<file path="src/rtl/in_conditioner.sv">
// in_conditioner: conditions an asynchronous switch/sensor input for the fp block.
// Two-flop synchroniser, 4-state debounce FSM, registered rise/fall strobes, and
// saturating 16-bit counters of accepted rising edges and rejected glitches.

module in_conditioner #(
  parameter int DEBOUNCE_CYCLES = 4,
  parameter int CNT_W           = 8
) (
  input  logic        clk,
  input  logic        rst,
  input  logic        raw_in,
  input  logic        clr,
  output logic        clean_out,
  output logic        rise_pulse,
  output logic        fall_pulse,
  output logic [15:0] event_cnt,
  output logic [15:0] glitch_cnt
);

  typedef enum logic [1:0] {
    S_LOW       = 2'd0,
    S_RISE_WAIT = 2'd1,
    S_HIGH      = 2'd2,
    S_FALL_WAIT = 2'd3
  } state_t;

  // The WAIT states accept when the count already reached DEBOUNCE_CYCLES-1,
  // i.e. when cnt+1 would equal DEBOUNCE_CYCLES. Comparing against the
  // precomputed constant avoids a width-extended adder in the compare path.
  localparam logic [CNT_W-1:0] DebLast = CNT_W'(DEBOUNCE_CYCLES - 1);
  localparam logic [CNT_W-1:0] CntOne  = CNT_W'(1);
  localparam logic [15:0]      CntMax  = 16'hFFFF;

  logic             sync1_q;
  logic             sync2_q;
  logic             sync;
  state_t           state_q;
  logic [CNT_W-1:0] debCnt_q;
  logic             clean_q;
  logic             risePulse_q;
  logic             fallPulse_q;
  logic [15:0]      eventCnt_q;
  logic [15:0]      eventCnt_d;
  logic [15:0]      glitchCnt_q;
  logic [15:0]      glitchCnt_d;
  logic             riseAccept;
  logic             glitchSeen;

  assign sync = sync2_q;

  // Two-flop synchroniser; everything downstream sees only the second stage.
  always_ff @(posedge clk or negedge rst) begin
    if (!rst) begin
      sync1_q <= 1'b0;
      sync2_q <= 1'b0;
    end else begin
      sync1_q <= raw_in;
      sync2_q <= sync1_q;
    end
  end

  // Debounce FSM with registered level and one-cycle strobes.
  always_ff @(posedge clk or negedge rst) begin
    if (!rst) begin
      state_q     <= S_LOW;
      debCnt_q    <= '0;
      clean_q     <= 1'b0;
      risePulse_q <= 1'b0;
      fallPulse_q <= 1'b0;
    end else begin
      risePulse_q <= 1'b0;
      fallPulse_q <= 1'b0;
      case (state_q)
        S_LOW: begin
          if (sync) begin
            state_q  <= S_RISE_WAIT;
            debCnt_q <= CntOne;
          end
        end
        S_RISE_WAIT: begin
          if (!sync) begin
            state_q  <= S_LOW;
            debCnt_q <= '0;
          end else if (debCnt_q == DebLast) begin
            state_q     <= S_HIGH;
            debCnt_q    <= '0;
            clean_q     <= 1'b1;
            risePulse_q <= 1'b1;
          end else begin
            debCnt_q <= debCnt_q + CntOne;
          end
        end
        S_HIGH: begin
          if (!sync) begin
            state_q  <= S_FALL_WAIT;
            debCnt_q <= CntOne;
          end
        end
        S_FALL_WAIT: begin
          if (sync) begin
            state_q  <= S_HIGH;
            debCnt_q <= '0;
          end else if (debCnt_q == DebLast) begin
            state_q     <= S_LOW;
            debCnt_q    <= '0;
            clean_q     <= 1'b0;
            fallPulse_q <= 1'b1;
          end else begin
            debCnt_q <= debCnt_q + CntOne;
          end
        end
        default: begin
          state_q  <= S_LOW;
          debCnt_q <= '0;
          clean_q  <= 1'b0;
        end
      endcase
    end
  end

  // Decode counter events from the same conditions the FSM acts on.
  always_comb begin
    riseAccept = (state_q == S_RISE_WAIT) && sync && (debCnt_q == DebLast);
    glitchSeen = ((state_q == S_RISE_WAIT) && !sync) ||
                 ((state_q == S_FALL_WAIT) && sync);
  end

  // Next counter values: clear beats increment, increments stop at all-ones.
  always_comb begin
    eventCnt_d  = eventCnt_q;
    glitchCnt_d = glitchCnt_q;
    if (clr) begin
      eventCnt_d  = '0;
      glitchCnt_d = '0;
    end else begin
      if (riseAccept && (eventCnt_q != CntMax)) begin
        eventCnt_d = eventCnt_q + 16'd1;
      end
      if (glitchSeen && (glitchCnt_q != CntMax)) begin
        glitchCnt_d = glitchCnt_q + 16'd1;
      end
    end
  end

  // Status counter registers.
  always_ff @(posedge clk or negedge rst) begin
    if (!rst) begin
      eventCnt_q  <= '0;
      glitchCnt_q <= '0;
    end else begin
      eventCnt_q  <= eventCnt_d;
      glitchCnt_q <= glitchCnt_d;
    end
  end

  assign clean_out  = clean_q;
  assign rise_pulse = risePulse_q;
  assign fall_pulse = fallPulse_q;
  assign event_cnt  = eventCnt_q;
  assign glitch_cnt = glitchCnt_q;

  // The two strobes are mutually exclusive by construction.
  strobesExclusive: assert property (@(posedge clk) disable iff (!rst)
    !(rise_pulse && fall_pulse));

endmodule

</file>
<file path="config.mk">
export PLATFORM = ihp-sg13g2
export DESIGN_NAME = in_conditioner
export DESIGN_NICKNAME = d
export VERILOG_FILES = /design/src/rtl/in_conditioner.sv
export SDC_FILE = /design/constraint.sdc
export NUM_CORES = 1
export LEC_CHECK = 0
export ABC_CLOCK_PERIOD_IN_PS = 1200
export BUFFER_PORTS_ARGS = -buffer_cell sg13g2_buf_2
export CAP_MARGIN = 20
export CORE_ASPECT_RATIO = 0.8
export CORE_MARGIN = 17
export CORE_UTILIZATION = 51
export CTS_CLUSTER_DIAMETER = 200
export DETAILED_ROUTE_END_ITERATION = 10
export PLACE_DENSITY = 0.82
export SYNTH_ARGS = -nofsm -noshare
export SYNTH_HDL_FRONTEND = slang
export SYNTH_SLANG_ARGS = --single-unit
</file>
<file path="constraint.sdc">
create_clock -name clk -period 1.2 [get_ports clk]
set_input_delay 0.06 -clock clk [delete_from_list [all_inputs] [get_ports clk]]
set_output_delay 0.06 -clock clk [all_outputs]
set_load 0.02 [all_outputs]
</file>
Yosys cells after proc, flatten, opt, wreduce, memory -nomap -nowiden:

Index checks and enable logic that the tools add are counted.

* register bits: 47
* bits in latches: 0
* memory bits (writable): 0
* bits in read-only memories: 0
* output and inout bits: 35
* memories kept: 0

* add/sub/neg operators: 3
* $mul: 0
* div/mod/pow operators: 0
* magnitude comparators: 0
* equal/unequal tests: 14
* shift operators: 0
* mux-type cells: 27
* bitwise logic cells: 0
* reduce and logical (&&, ||, !) cells: 15

Operators by type and width (number)
* 16-bit two-way mux: 4
* 8-bit two-way mux: 5
* 16-bit by 1-bit adder with 16-bit output, second input constant: 2
* 16-bit inequality test, second input constant: 2
* 8-bit one-hot mux with 4 select lines: 1
* 2-bit two-way mux: 6
* 2-bit inequality test, second input constant: 6
* 1-bit two-way mux: 9
* 8-bit by 1-bit adder with 8-bit output, second input constant: 1
* 8-bit by 2-bit == test with 1-bit output, second input constant: 1
* 2-bit one-hot mux with 4 select lines: 1
* 1-bit logical AND: 6
* 3-bit inequality test, second input constant: 2
* 2-bit nonzero test: 3
* 5-bit AND reduction: 1
* 2-bit == test, second input constant: 2
* 4-bit AND reduction: 1
* 2-bit by 1-bit == test with 1-bit output, second input constant: 1
* 2-bit zero test: 1
* 1-bit one-hot mux with 2 select lines: 1
* 2-bit AND reduction: 1
* 1-bit zero test: 1
* 1-bit logical OR: 1

Depth between registers and ports, before layout:

Gate-level depths: netlist of the first run.

* word-level depth: 6
* gate-level depth with buffers: 6

Least setup slack after synthesis of the first run:

OpenSTA, ideal clock, no wires.

* path type: register to register
* from: register debCnt_q[4]
* to: register eventCnt_q[13], in the netlist event_cnt[13]
* library setup time: 122 ps
* arrival time: 1194 ps
* slack: -115 ps
* stages on the path, launching flop included: 7
* path buffers: 1
* clock period less this slack: 1315 ps
* cell sequence: dfrbpq_1 -> or4_1 -> nor4_2 -> nand4_1 -> buf_4 -> nor3_1 -> mux2_1

* word-level cells in the longest chain between the ends: 4

Ends and longest elaborated chain
* start, declared: RTL line 38 `logic [CNT_W-1:0] debCnt_q;`
* start signal, assigned: RTL line 77 `debCnt_q <= CntOne;`
* start signal, assigned: RTL line 90 `debCnt_q <= debCnt_q + CntOne;`
* start signal, assigned: RTL line 96 `debCnt_q <= CntOne;`
* 8-bit by 2-bit == test with 1-bit output: RTL line 123 `riseAccept = (state_q == S_RISE_WAIT) && sync && (debCnt_q == DebLast);`
* 1-bit logical AND: RTL line 123
* 1-bit logical AND: RTL line 136 `if (riseAccept && (eventCnt_q != CntMax)) begin`
* 2-bit nonzero test (no line)
* end signal, assigned: RTL line 151 `eventCnt_q <= eventCnt_d;`
* end, declared: RTL line 42 `logic [15:0] eventCnt_q;`

No other way between the ends.
A chain may end at the register's enable or synchronous reset.

Worst setup path in the final report of the first run:

* from: register eventCnt_q[7], in the netlist event_cnt[7]
* to: register eventCnt_q[2], in the netlist event_cnt[2]

* word-level cells in the longest chain between the ends: 3

Ends and longest elaborated chain (RTL line)
* 16-bit inequality test: 136
* 1-bit logical AND: 136
* 2-bit nonzero test (no line)

No other way between the ends.

==> results.toml, run 1 <==
[status]
status = "complete, but fails checks"
violations = "setup timing"

[pwr]
p_int_w = 0.002752
vdd.ir_drop.worst_mv = 7.678
share_clk_of_total_power = 0.191
pwr-share-comb = 0.146
p_sw_w = 0.0006999
design_power_total_w = 0.003452
seqPwrFrac = 0.663
power_density_nw_per_um2 = 627.3
swShare = 0.2028
p_leak_nw = 196.3

[timing]
post-route-min-period_ns = 1.229
setup_violations = 2
max_slew_margin = 0.9007
final_max_slew_viol_count = 0
hold_slack_ns = 0.03673
drv_fanout = 0
tns_ns = -0.04270
finalClockSkew_ns = 0.007280
finalCritPeriodShare = 1.024
hold_viol_final = 0
tightest_slew_ns = 0.2490
rsz0062_at_grt = "true"
fmax_mhz = 813.9
setup_ws_ns = -0.02858

[clocking]
cts-root-buf = "buf_4"
numCtsBuffers = 9
path_clk_slew_ns = 0.05
tritoncts = "done"
cts_htree_levels = 3
clock_sinks = 47
cts_buffer_depth = 2
clk_latency_ns = 0.23

[layout]
finalNetCount = 375
diodes = 0
final_core_util = 0.6718
final_common_cell = "buf_1"
final_cell_mix = "64 x buf_1, 44 x buf_2, 39 x dfrbpq_1"
drive_above_1_share = 0.2213
area_growth_pct = 25.64

[route]
wl_metal4_um = 217
wl_um = 8024
wire_per_inst_um = 21.40
antenna_left = 0
drc = 0
wl_metal3_um = 3255
drt_first_pass_iters = 4
wl_metal2_um = 4551
drt_iter0_markers = 138
vias = 2139
avgViaCountPerCell = 5.704

[worst_setup_path]
worstPathCellList = "nand4_1 -> buf_1 -> or4_1 -> nand3b_1 -> buf_2 -> buf_1 -> o21ai_1 -> nand2_1"
cp-end-kind = "register"
path_max_fanout = 7
cp_top_family = "simple AND/OR/NAND/NOR gates"
max_stage_delay_ns = 0.22
crit_cells = 8
reg2regPathDepth = 8
critPathSlowestCell = "or4_1"
path_buf_inv = 3
worst_path_most_repeated_cell = "buf_1"
critPathArrivalTime_ns = 1.34
worstPathRequired_ns = 1.32
startpoint_type = "register"
crit_type = "reg2reg"

[synth]
ys_types = 28
syn_nets = 264
synth-seq-area-share = 0.5257
netlist_instances = 260
avgSynthCellArea_sq_um = 16.85
yosysWarnings = 1
synth_area_sq_um = 4380
synth-seq-cells = 47

[floorplanning]
ioPinCount = 39
die_w_um = 137.6
nWellTaps = 0
fp-row-count = 21
core-area_sq_um = 8192
die_y_um = 116.9
start_util = 0.5347
dieArea_sq_um = 16090

[grt]
grt_first_pass_wirelength_um = 12970
antenna_found_initial = 0
grt_max_degree = 9
grtUsageTotal = 0.06977
grt_pass1_vias = 2160
gr-total-overflow = 0

[placement]
port_buffers = 38
routabilityCongestion = 0.4985
dpl.hpwl_um = 6046

[worst_hold_path]
min_path_type = "in2async"

[job]
drv_cap = 0
## power groups by stage
stage | logic (W) | registers, W | clock network, W
global route | 0.000562 | 0.00229 | 0.000741
global placement | 0.000438 | 0.00231 | 0
detailed placement | 0.000450 | 0.00231 | 0
finish | 0.000505 | 0.00229 | 0.000658
floorplan | 0.000239 | 0.00234 | 0
CTS | 0.000458 | 0.00229 | 0.000675
## kinds of logic after synthesis
kind of cell,Yosys count,synth area share
AND/OR/NAND/NOR,127,0.2763
flip-flops,47,0.5257
AO/OA/AOI/OAI,34,0.07125
buffers and inverters,27,0.03811
XOR/XNOR,18,0.05965
multiplexers,7,0.02900
## path summary, 6_finish.rpt
check                             start             end  slack, ns
setup / recovery           event_cnt[7]    event_cnt[2]      -0.03
hold / removal                      rst    event_cnt[3]       0.04
setup reg to reg           event_cnt[7]    event_cnt[2]      -0.03
hold reg to reg                 sync1_q            sync       0.20
max in group asynchronous           rst  glitch_cnt[12]       0.73
min in group clk                sync1_q            sync       0.20
## layer usage
metal | global-route usage | share of wire
Metal2 | 0.1870 | 0.57
Metal3 | 0.1028 | 0.41
Metal4 | 0.0008767 | 0.027
Metal5 | 0 | 0
## per-stage QoR
stage | instance area [sq um] | instances | setup WS [ns]
after floorplan | 4407 | 260 | -0.04284
after global placement | 5097 | 345 | 0.02168
after detailed placement | 5097 | 345 | -0.003144
after CTS | 5305 | 362 | -0.01007
after global routing | 5503 | 375 | -0.08806
final | 5503 | 375 | -0.02858
## what timing repair did
action,in CTS,in global routing
hold buffers,2,0
gates resized for setup,2,19
endpoints found under the hold margin,2,0
setup buffers,0,13
pin swaps,2,17
endpoints found under the setup margin,4,32
## area by class of cell
type / count / area (sq um)
Clock inverter: 1 / 5.443
Multi-Input combinational cell: 186 / 2007
Timing Repair Buffer: 107 / 898.1
Sequential cell: 47 / 2317
Fill cell: 403 / 2689
Inverter: 20 / 108.9
Clock buffer: 14 / 166.9
## synthesized netlist by cell type (all sizes together)
cell type	number	area, sq um
nand4	10	108.9
and3	2	25.40
nand2	20	152.4
mux2	7	127.0
dfrbpq	47	2302
and2	2	18.14
inv	20	108.9
nor3	15	136.1
xor2	5	72.58
nor2	35	257.6
o21ai	21	190.5
and4	1	14.52
a21o	1	12.70
nand3	13	117.9
a21oi	12	108.9
nand2b	3	32.66
nor2b	5	45.36
buf	7	58.06
or3	5	63.50
nand3b	1	12.70
nor4	7	108.9
xnor2	13	188.7
or4	8	116.1
## state kept, by name (all words and copies together) (netlist names), 2 cells and up
register and count:
state_q 2, event_cnt 16, glitch_cnt 16, debCnt_q 8
Power figures use the tool's default switching activity.
==> run 2, diff against run 1 <==
--- a/config.mk
+++ b/config.mk
@@ -13,7 +13,7 @@
 export CORE_UTILIZATION = 51
 export CTS_CLUSTER_DIAMETER = 200
 export DETAILED_ROUTE_END_ITERATION = 10
-export PLACE_DENSITY = 0.82
+export PLACE_DENSITY = 0.77
 export SYNTH_ARGS = -nofsm -noshare
 export SYNTH_HDL_FRONTEND = slang
 export SYNTH_SLANG_ARGS = --single-unit
==> run 2 against run 1 <==
  * The run still ends with setup timing unresolved
  * Register-to-register slack is essentially flat
  * Clock skew shrank 0.0014 ns
  * Wire length grew 1.9%
  * Die area is the same
  * Utilization grew 0.13 points
==> results.toml, run 2 (same netlist as run 1, synthesis figures left out) <==
[status]
status = "complete, but fails checks"
violations = "setup timing"

[pwr]
vdd.ir_drop.worst_mv = 6.293
swShare = 0.2021
pwr-share-comb = 0.139
p_sw_w = 0.0006915
p_int_w = 0.002729
seqPwrFrac = 0.666
design_power_total_w = 0.003421
share_clk_of_total_power = 0.195
power_density_nw_per_um2 = 620.4
p_leak_nw = 196.2

[floorplanning]
nWellTaps = 0
ioPinCount = 39
dieArea_sq_um = 16090
core-area_sq_um = 8192
fp-row-count = 21
die_w_um = 137.6
die_y_um = 116.9
start_util = 0.5347

[timing]
final_max_slew_viol_count = 0
rsz0062_at_grt = "true"
hold_viol_final = 0
finalClockSkew_ns = 0.005926
post-route-min-period_ns = 1.232
tightest_slew_ns = 0.2360
drv_fanout = 0
max_slew_margin = 0.9059
fmax_mhz = 811.8
setup_violations = 7
finalCritPeriodShare = 1.027
setup_ws_ns = -0.03183

[placement]
routabilityCongestion = 0.5033
dpl.hpwl_um = 6152
port_buffers = 38
place_area_sq_um = 5127

[layout]
final_cell_mix = "66 x buf_1, 46 x buf_2, 45 x dfrbpq_1"
fillCellCount = 389
drive_above_1_share = 0.2175
final_common_cell = "buf_1"
finalNetCount = 377
stdcell_area_sq_um = 5514
area_growth_pct = 25.89
diodes = 0

[clocking]
cts_buffer_depth = 2
clk_latency_ns = 0.23
path_clk_slew_ns = 0.05
cts-root-buf = "buf_4"
clock_sinks = 47
cts_htree_levels = 3
numCtsBuffers = 9
tritoncts = "done"

[grt]
grtUsageTotal = 0.07114
grt_max_degree = 9
antenna_found_initial = 0
grt_first_pass_wirelength_um = 13200
gr-total-overflow = 0
grt_pass1_vias = 2187

[worst_setup_path]
cp-end-kind = "register"
cp_top_family = "simple AND/OR/NAND/NOR gates"
worstPathCellList = "nand4_1 -> buf_1 -> or4_1 -> nand3b_1 -> buf_2 -> or3_1 -> a21oi_2"
max_stage_delay_ns = 0.23
worstPathRequired_ns = 1.32
crit_type = "reg2reg"
path_max_fanout = 7
startpoint_type = "register"
critPathArrivalTime_ns = 1.35
path_buf_inv = 2
critPathSlowestCell = "or4_1"

[job]
drv_cap = 0

[route]
drt_iter0_markers = 86
antenna_left = 0
wire_per_inst_um = 21.69
vias = 2172
avgViaCountPerCell = 5.761
drt_first_pass_iters = 4
wl_um = 8178
drc = 0

[worst_hold_path]
min_path_type = "in2reg"
==> run 2: changes by cell type in the layout (fill, tap and decap cells not counted), sizes merged <==
cell,change
buf,+3
dlygate4sd3,-1
==> run 2: final timing paths <==
kind | from | to | slack [ns] | cells past startpoint
worst max-delay path | event_cnt[5] | event_cnt[5] | -0.03 | 7
worst min-delay path | clr | event_cnt[4] | 0.01 | 2
worst max register to register | event_cnt[5] | event_cnt[5] | -0.03 | 7
worst min register to register | sync1_q | sync | 0.20 | 0
max in group asynchronous | rst | sync1_q | 0.73 | 3
min in group asynchronous | rst | glitch_cnt[2] | 0.07 | 1
==> run 2: final cells by class <==
type / count / area (sq um) / area share
Multi-Input combinational cell: 186 / 2036 / 0.3692
Inverter: 20 / 108.9 / 0.01974
Clock buffer: 14 / 166.9 / 0.03027
Sequential cell: 47 / 2306 / 0.4182
Timing Repair Buffer: 109 / 890.9 / 0.1616
Clock inverter: 1 / 5.443 / 0.0009872
==> run 2: routing by layer <==
metal   vias to the layer above  routed length [um]  share of wire  track usage
Metal1                     1166                   -              -            -
Metal4                        0                 196          0.024            0
Metal2                      959                4492           0.55       0.1847
Metal5                        -                   0              0            0
Metal3                       47                3488           0.43       0.1099
==> run 2: power groups by stage <==
| stage | registers (W) | logic, W | clock network [W] |
|---|---|---|---|
| finish | 0.00228 | 0.000475 | 0.000667 |
| global route | 0.00228 | 0.000531 | 0.000743 |
| detailed placement | 0.00231 | 0.000456 | 0 |
| CTS | 0.00228 | 0.000461 | 0.000681 |
| floorplan | 0.00234 | 0.000239 | 0 |
| global placement | 0.00231 | 0.000448 | 0 |
==> run 2: per-stage QoR <==
stage / TNS, ns / hold slack [ns] / cells / setup slack (ns) / util
final: -0.1102 / 0.01142 / 377 / -0.03183 / 0.6731
after global routing: -1.095 / 0.004543 / 377 / -0.1163 / 0.6731
after CTS: -0.03343 / 0.002118 / 368 / -0.01639 / 0.6516
after detailed placement: -0.01938 / 0.1526 / 349 / -0.01524 / 0.6259
after global placement: 0 / 0.1510 / 349 / 0.01222 / 0.6259
after floorplan: -0.06746 / 0.09223 / 260 / -0.04284 / -
==> run 2: worst reg2reg max path: cells and delay by family (launching register included) <==
family / cells / stage delay [ns]
and+or+nand+nor: 4 / 0.60
AOI/OAI and AO/OA: 1 / 0.05
buffers and inverters: 2 / 0.26
DFF: 1 / 0.20
==> run 2: repair_timing <==
| action | in CTS | in global routing |
|---|---|---|
| hold buffers | 1 | 0 |
| setup endpoints to repair | 8 | 29 |
| gates cloned | 0 | 0 |
| resized for setup | 0 | 17 |
| setup buffers | 3 | 9 |
| endpoints found under the hold margin | 1 | 0 |
| pin swaps | 2 | 12 |
==> run 3, diff against run 2 <==
--- a/config.mk
+++ b/config.mk
@@ -14,6 +14,7 @@
 export CTS_CLUSTER_DIAMETER = 200
 export DETAILED_ROUTE_END_ITERATION = 10
 export PLACE_DENSITY = 0.77
+export SKIP_LAST_GASP = 1
 export SYNTH_ARGS = -nofsm -noshare
 export SYNTH_HDL_FRONTEND = slang
 export SYNTH_SLANG_ARGS = --single-unit
==> run 3 against run 2 <==
  * The run still ends with setup timing unresolved
  * Wire length increased by 0.15%
  * Sequential share of layout area grew 0.15 points
  * Clock skew about the same
  * Via count grew 0.14%
  * Utilization shrank 0.24 points
  * Sequential power barely moved
  * Critical path depth unchanged
==> results.toml, run 3 (same netlist as run 1, synthesis figures left out) <==
[route]
wl_um = 8190
drt_first_pass_iters = 4
avgViaCountPerCell = 5.769
vias = 2175
drc = 0
antenna_left = 0
wire_per_inst_um = 21.72
drt_iter0_markers = 90

[grt]
grt_first_pass_wirelength_um = 13200
antenna_found_initial = 0
grtUsageTotal = 0.07114
gr-total-overflow = 0
grt_max_degree = 9
grt_pass1_vias = 2187

[timing]
setup_ws_ns = -0.04455
setup_violations = 10
post-route-min-period_ns = 1.245
tightest_slew_ns = 0.2363
rsz0062_at_grt = "true"
finalClockSkew_ns = 0.005929
final_max_slew_viol_count = 0
fmax_mhz = 803.5
finalCritPeriodShare = 1.037
hold_viol_final = 0
max_slew_margin = 0.9058
drv_fanout = 0

[placement]
dpl.hpwl_um = 6152
place_ws_ns = -0.01524
port_buffers = 38
placed_cells = 349
routabilityCongestion = 0.5033
place_area_sq_um = 5127

[worst_setup_path]
cp_top_family = "simple AND/OR/NAND/NOR gates"
path_buf_inv = 2
worstPathRequired_ns = 1.32
r2r-end = "event_cnt[5]"
worstPathCellList = "nand4_1 -> buf_1 -> or4_1 -> nand3b_1 -> buf_2 -> or3_1 -> a21oi_2"
cp-end-kind = "register"
reg2regPathDepth = 7
r2r_start = "event_cnt[5]"
reg2reg_slack_ns = -0.04
critPathArrivalTime_ns = 1.36
critPathSlowestCell = "or4_1"
max_stage_delay_ns = 0.23
crit_type = "reg2reg"
path_max_fanout = 7
startpoint_type = "register"

[layout]
final_cells = 377
final_core_util = 0.6707
finalNetCount = 377
final_cell_mix = "66 x buf_1, 46 x buf_2, 45 x dfrbpq_1"
final_common_cell = "buf_1"
stdcell_area_sq_um = 5494
drive_above_1_share = 0.2095
area_growth_pct = 25.43
diodes = 0

[floorplanning]
die_w_um = 137.6
die_y_um = 116.9
ioPinCount = 39
fp-row-count = 21
start_util = 0.5347
core-area_sq_um = 8192
dieArea_sq_um = 16090
nWellTaps = 0

[pwr]
p_leak_nw = 196.3
p_int_w = 0.002729
vdd.ir_drop.worst_mv = 6.256
seqPwrFrac = 0.667
design_power_total_w = 0.003417
power_density_nw_per_um2 = 622.0
swShare = 0.2015
p_sw_w = 0.0006885
pwr-share-comb = 0.138
share_clk_of_total_power = 0.195

[job]
drv_cap = 0

[clocking]
tritoncts = "done"
path_clk_slew_ns = 0.05
clk_latency_ns = 0.23
numCtsBuffers = 9
clock_sinks = 47
cts-root-buf = "buf_4"
cts_buffer_depth = 2
cts_htree_levels = 3

[worst_hold_path]
min_path_type = "in2reg"
hp-start = "clr"
min_path_cells = 2
min_to = "event_cnt[4]"

[status]
violations = "setup timing"
status = "complete, but fails checks"
[run 3: cell types whose count changed in the layout (fill, tap and decap cells not counted)]
cell | before | now
nor2_2 | 2 | 1
nor4_1 | 0 | 1
a21oi_2 | 2 | 1
a21oi_1 | 10 | 11
nor2_1 | 33 | 34
nor4_2 | 7 | 6
[run 3: metal layers]
metal,track usage,up-vias,wire [um]
Metal2,0.1847,965,4498
Metal1,-,1165,-
Metal5,0,-,0
Metal3,0.1099,45,3494
Metal4,0,0,197
[run 3: how the worst max path moves through the flow]
| stage | from | end | slack (ns) | cells past startpoint |
|---|---|---|---|---|
| after floorplan | debCnt_q[5] | event_cnt[12] | -0.04 | 6 |
| after global placement | debCnt_q[5] | event_cnt[5] | 0.01 | 6 |
| after detailed placement | debCnt_q[7] | event_cnt[3] | -0.02 | 5 |
| after CTS | debCnt_q[7] | event_cnt[3] | -0.02 | 5 |
| after global routing | event_cnt[6] | event_cnt[5] | -0.12 | 7 |
| final | event_cnt[5] | event_cnt[5] | -0.04 | 7 |
[run 3: worst reg2reg max path, stage delays in order (launching register included)]
cell	delay, ns
dfrbpq_1	0.20
nand4_1	0.18
buf_1	0.13
or4_1	0.23
nand3b_1	0.10
buf_2	0.14
or3_1	0.10
a21oi_2	0.05
[run 3: stage by stage]
step | TNS [ns] | hold slack, ns
after floorplan | -0.06746 | 0.09223
after global placement | 0 | 0.1510
after detailed placement | -0.01938 | 0.1526
after CTS | -0.03343 | 0.002118
after global routing | -1.283 | 0.004543
final | -0.2621 | 0.01303
[run 3: power groups by stage]
| stage | registers, W | logic (W) | clock network (W) |
|---|---|---|---|
| finish | 0.00228 | 0.000472 | 0.000667 |
| global route | 0.00228 | 0.000528 | 0.000743 |
| CTS | 0.00228 | 0.000461 | 0.000681 |
| detailed placement | 0.00231 | 0.000456 | 0 |
| global placement | 0.00231 | 0.000448 | 0 |
| floorplan | 0.00234 | 0.000239 | 0 |
[run 3: area by class of cell]
type,count,area [sq um]
clock inverter,1,5.443
clock buffer,14,166.9
timing repair buffer,109,890.9
multi-input combinational,186,2016
fill,394,2698
inverter,20,108.9
sequential,47,2306
[run 3: repair_timing]
item | 4_1_cts | 5_1_grt
endpoints found under the hold margin | 1 | 0
gates resized for setup | 0 | 14
pin swaps | 2 | 10
endpoints found under the setup margin | 8 | 29
hold buffers | 1 | 0
setup buffers | 3 | 9
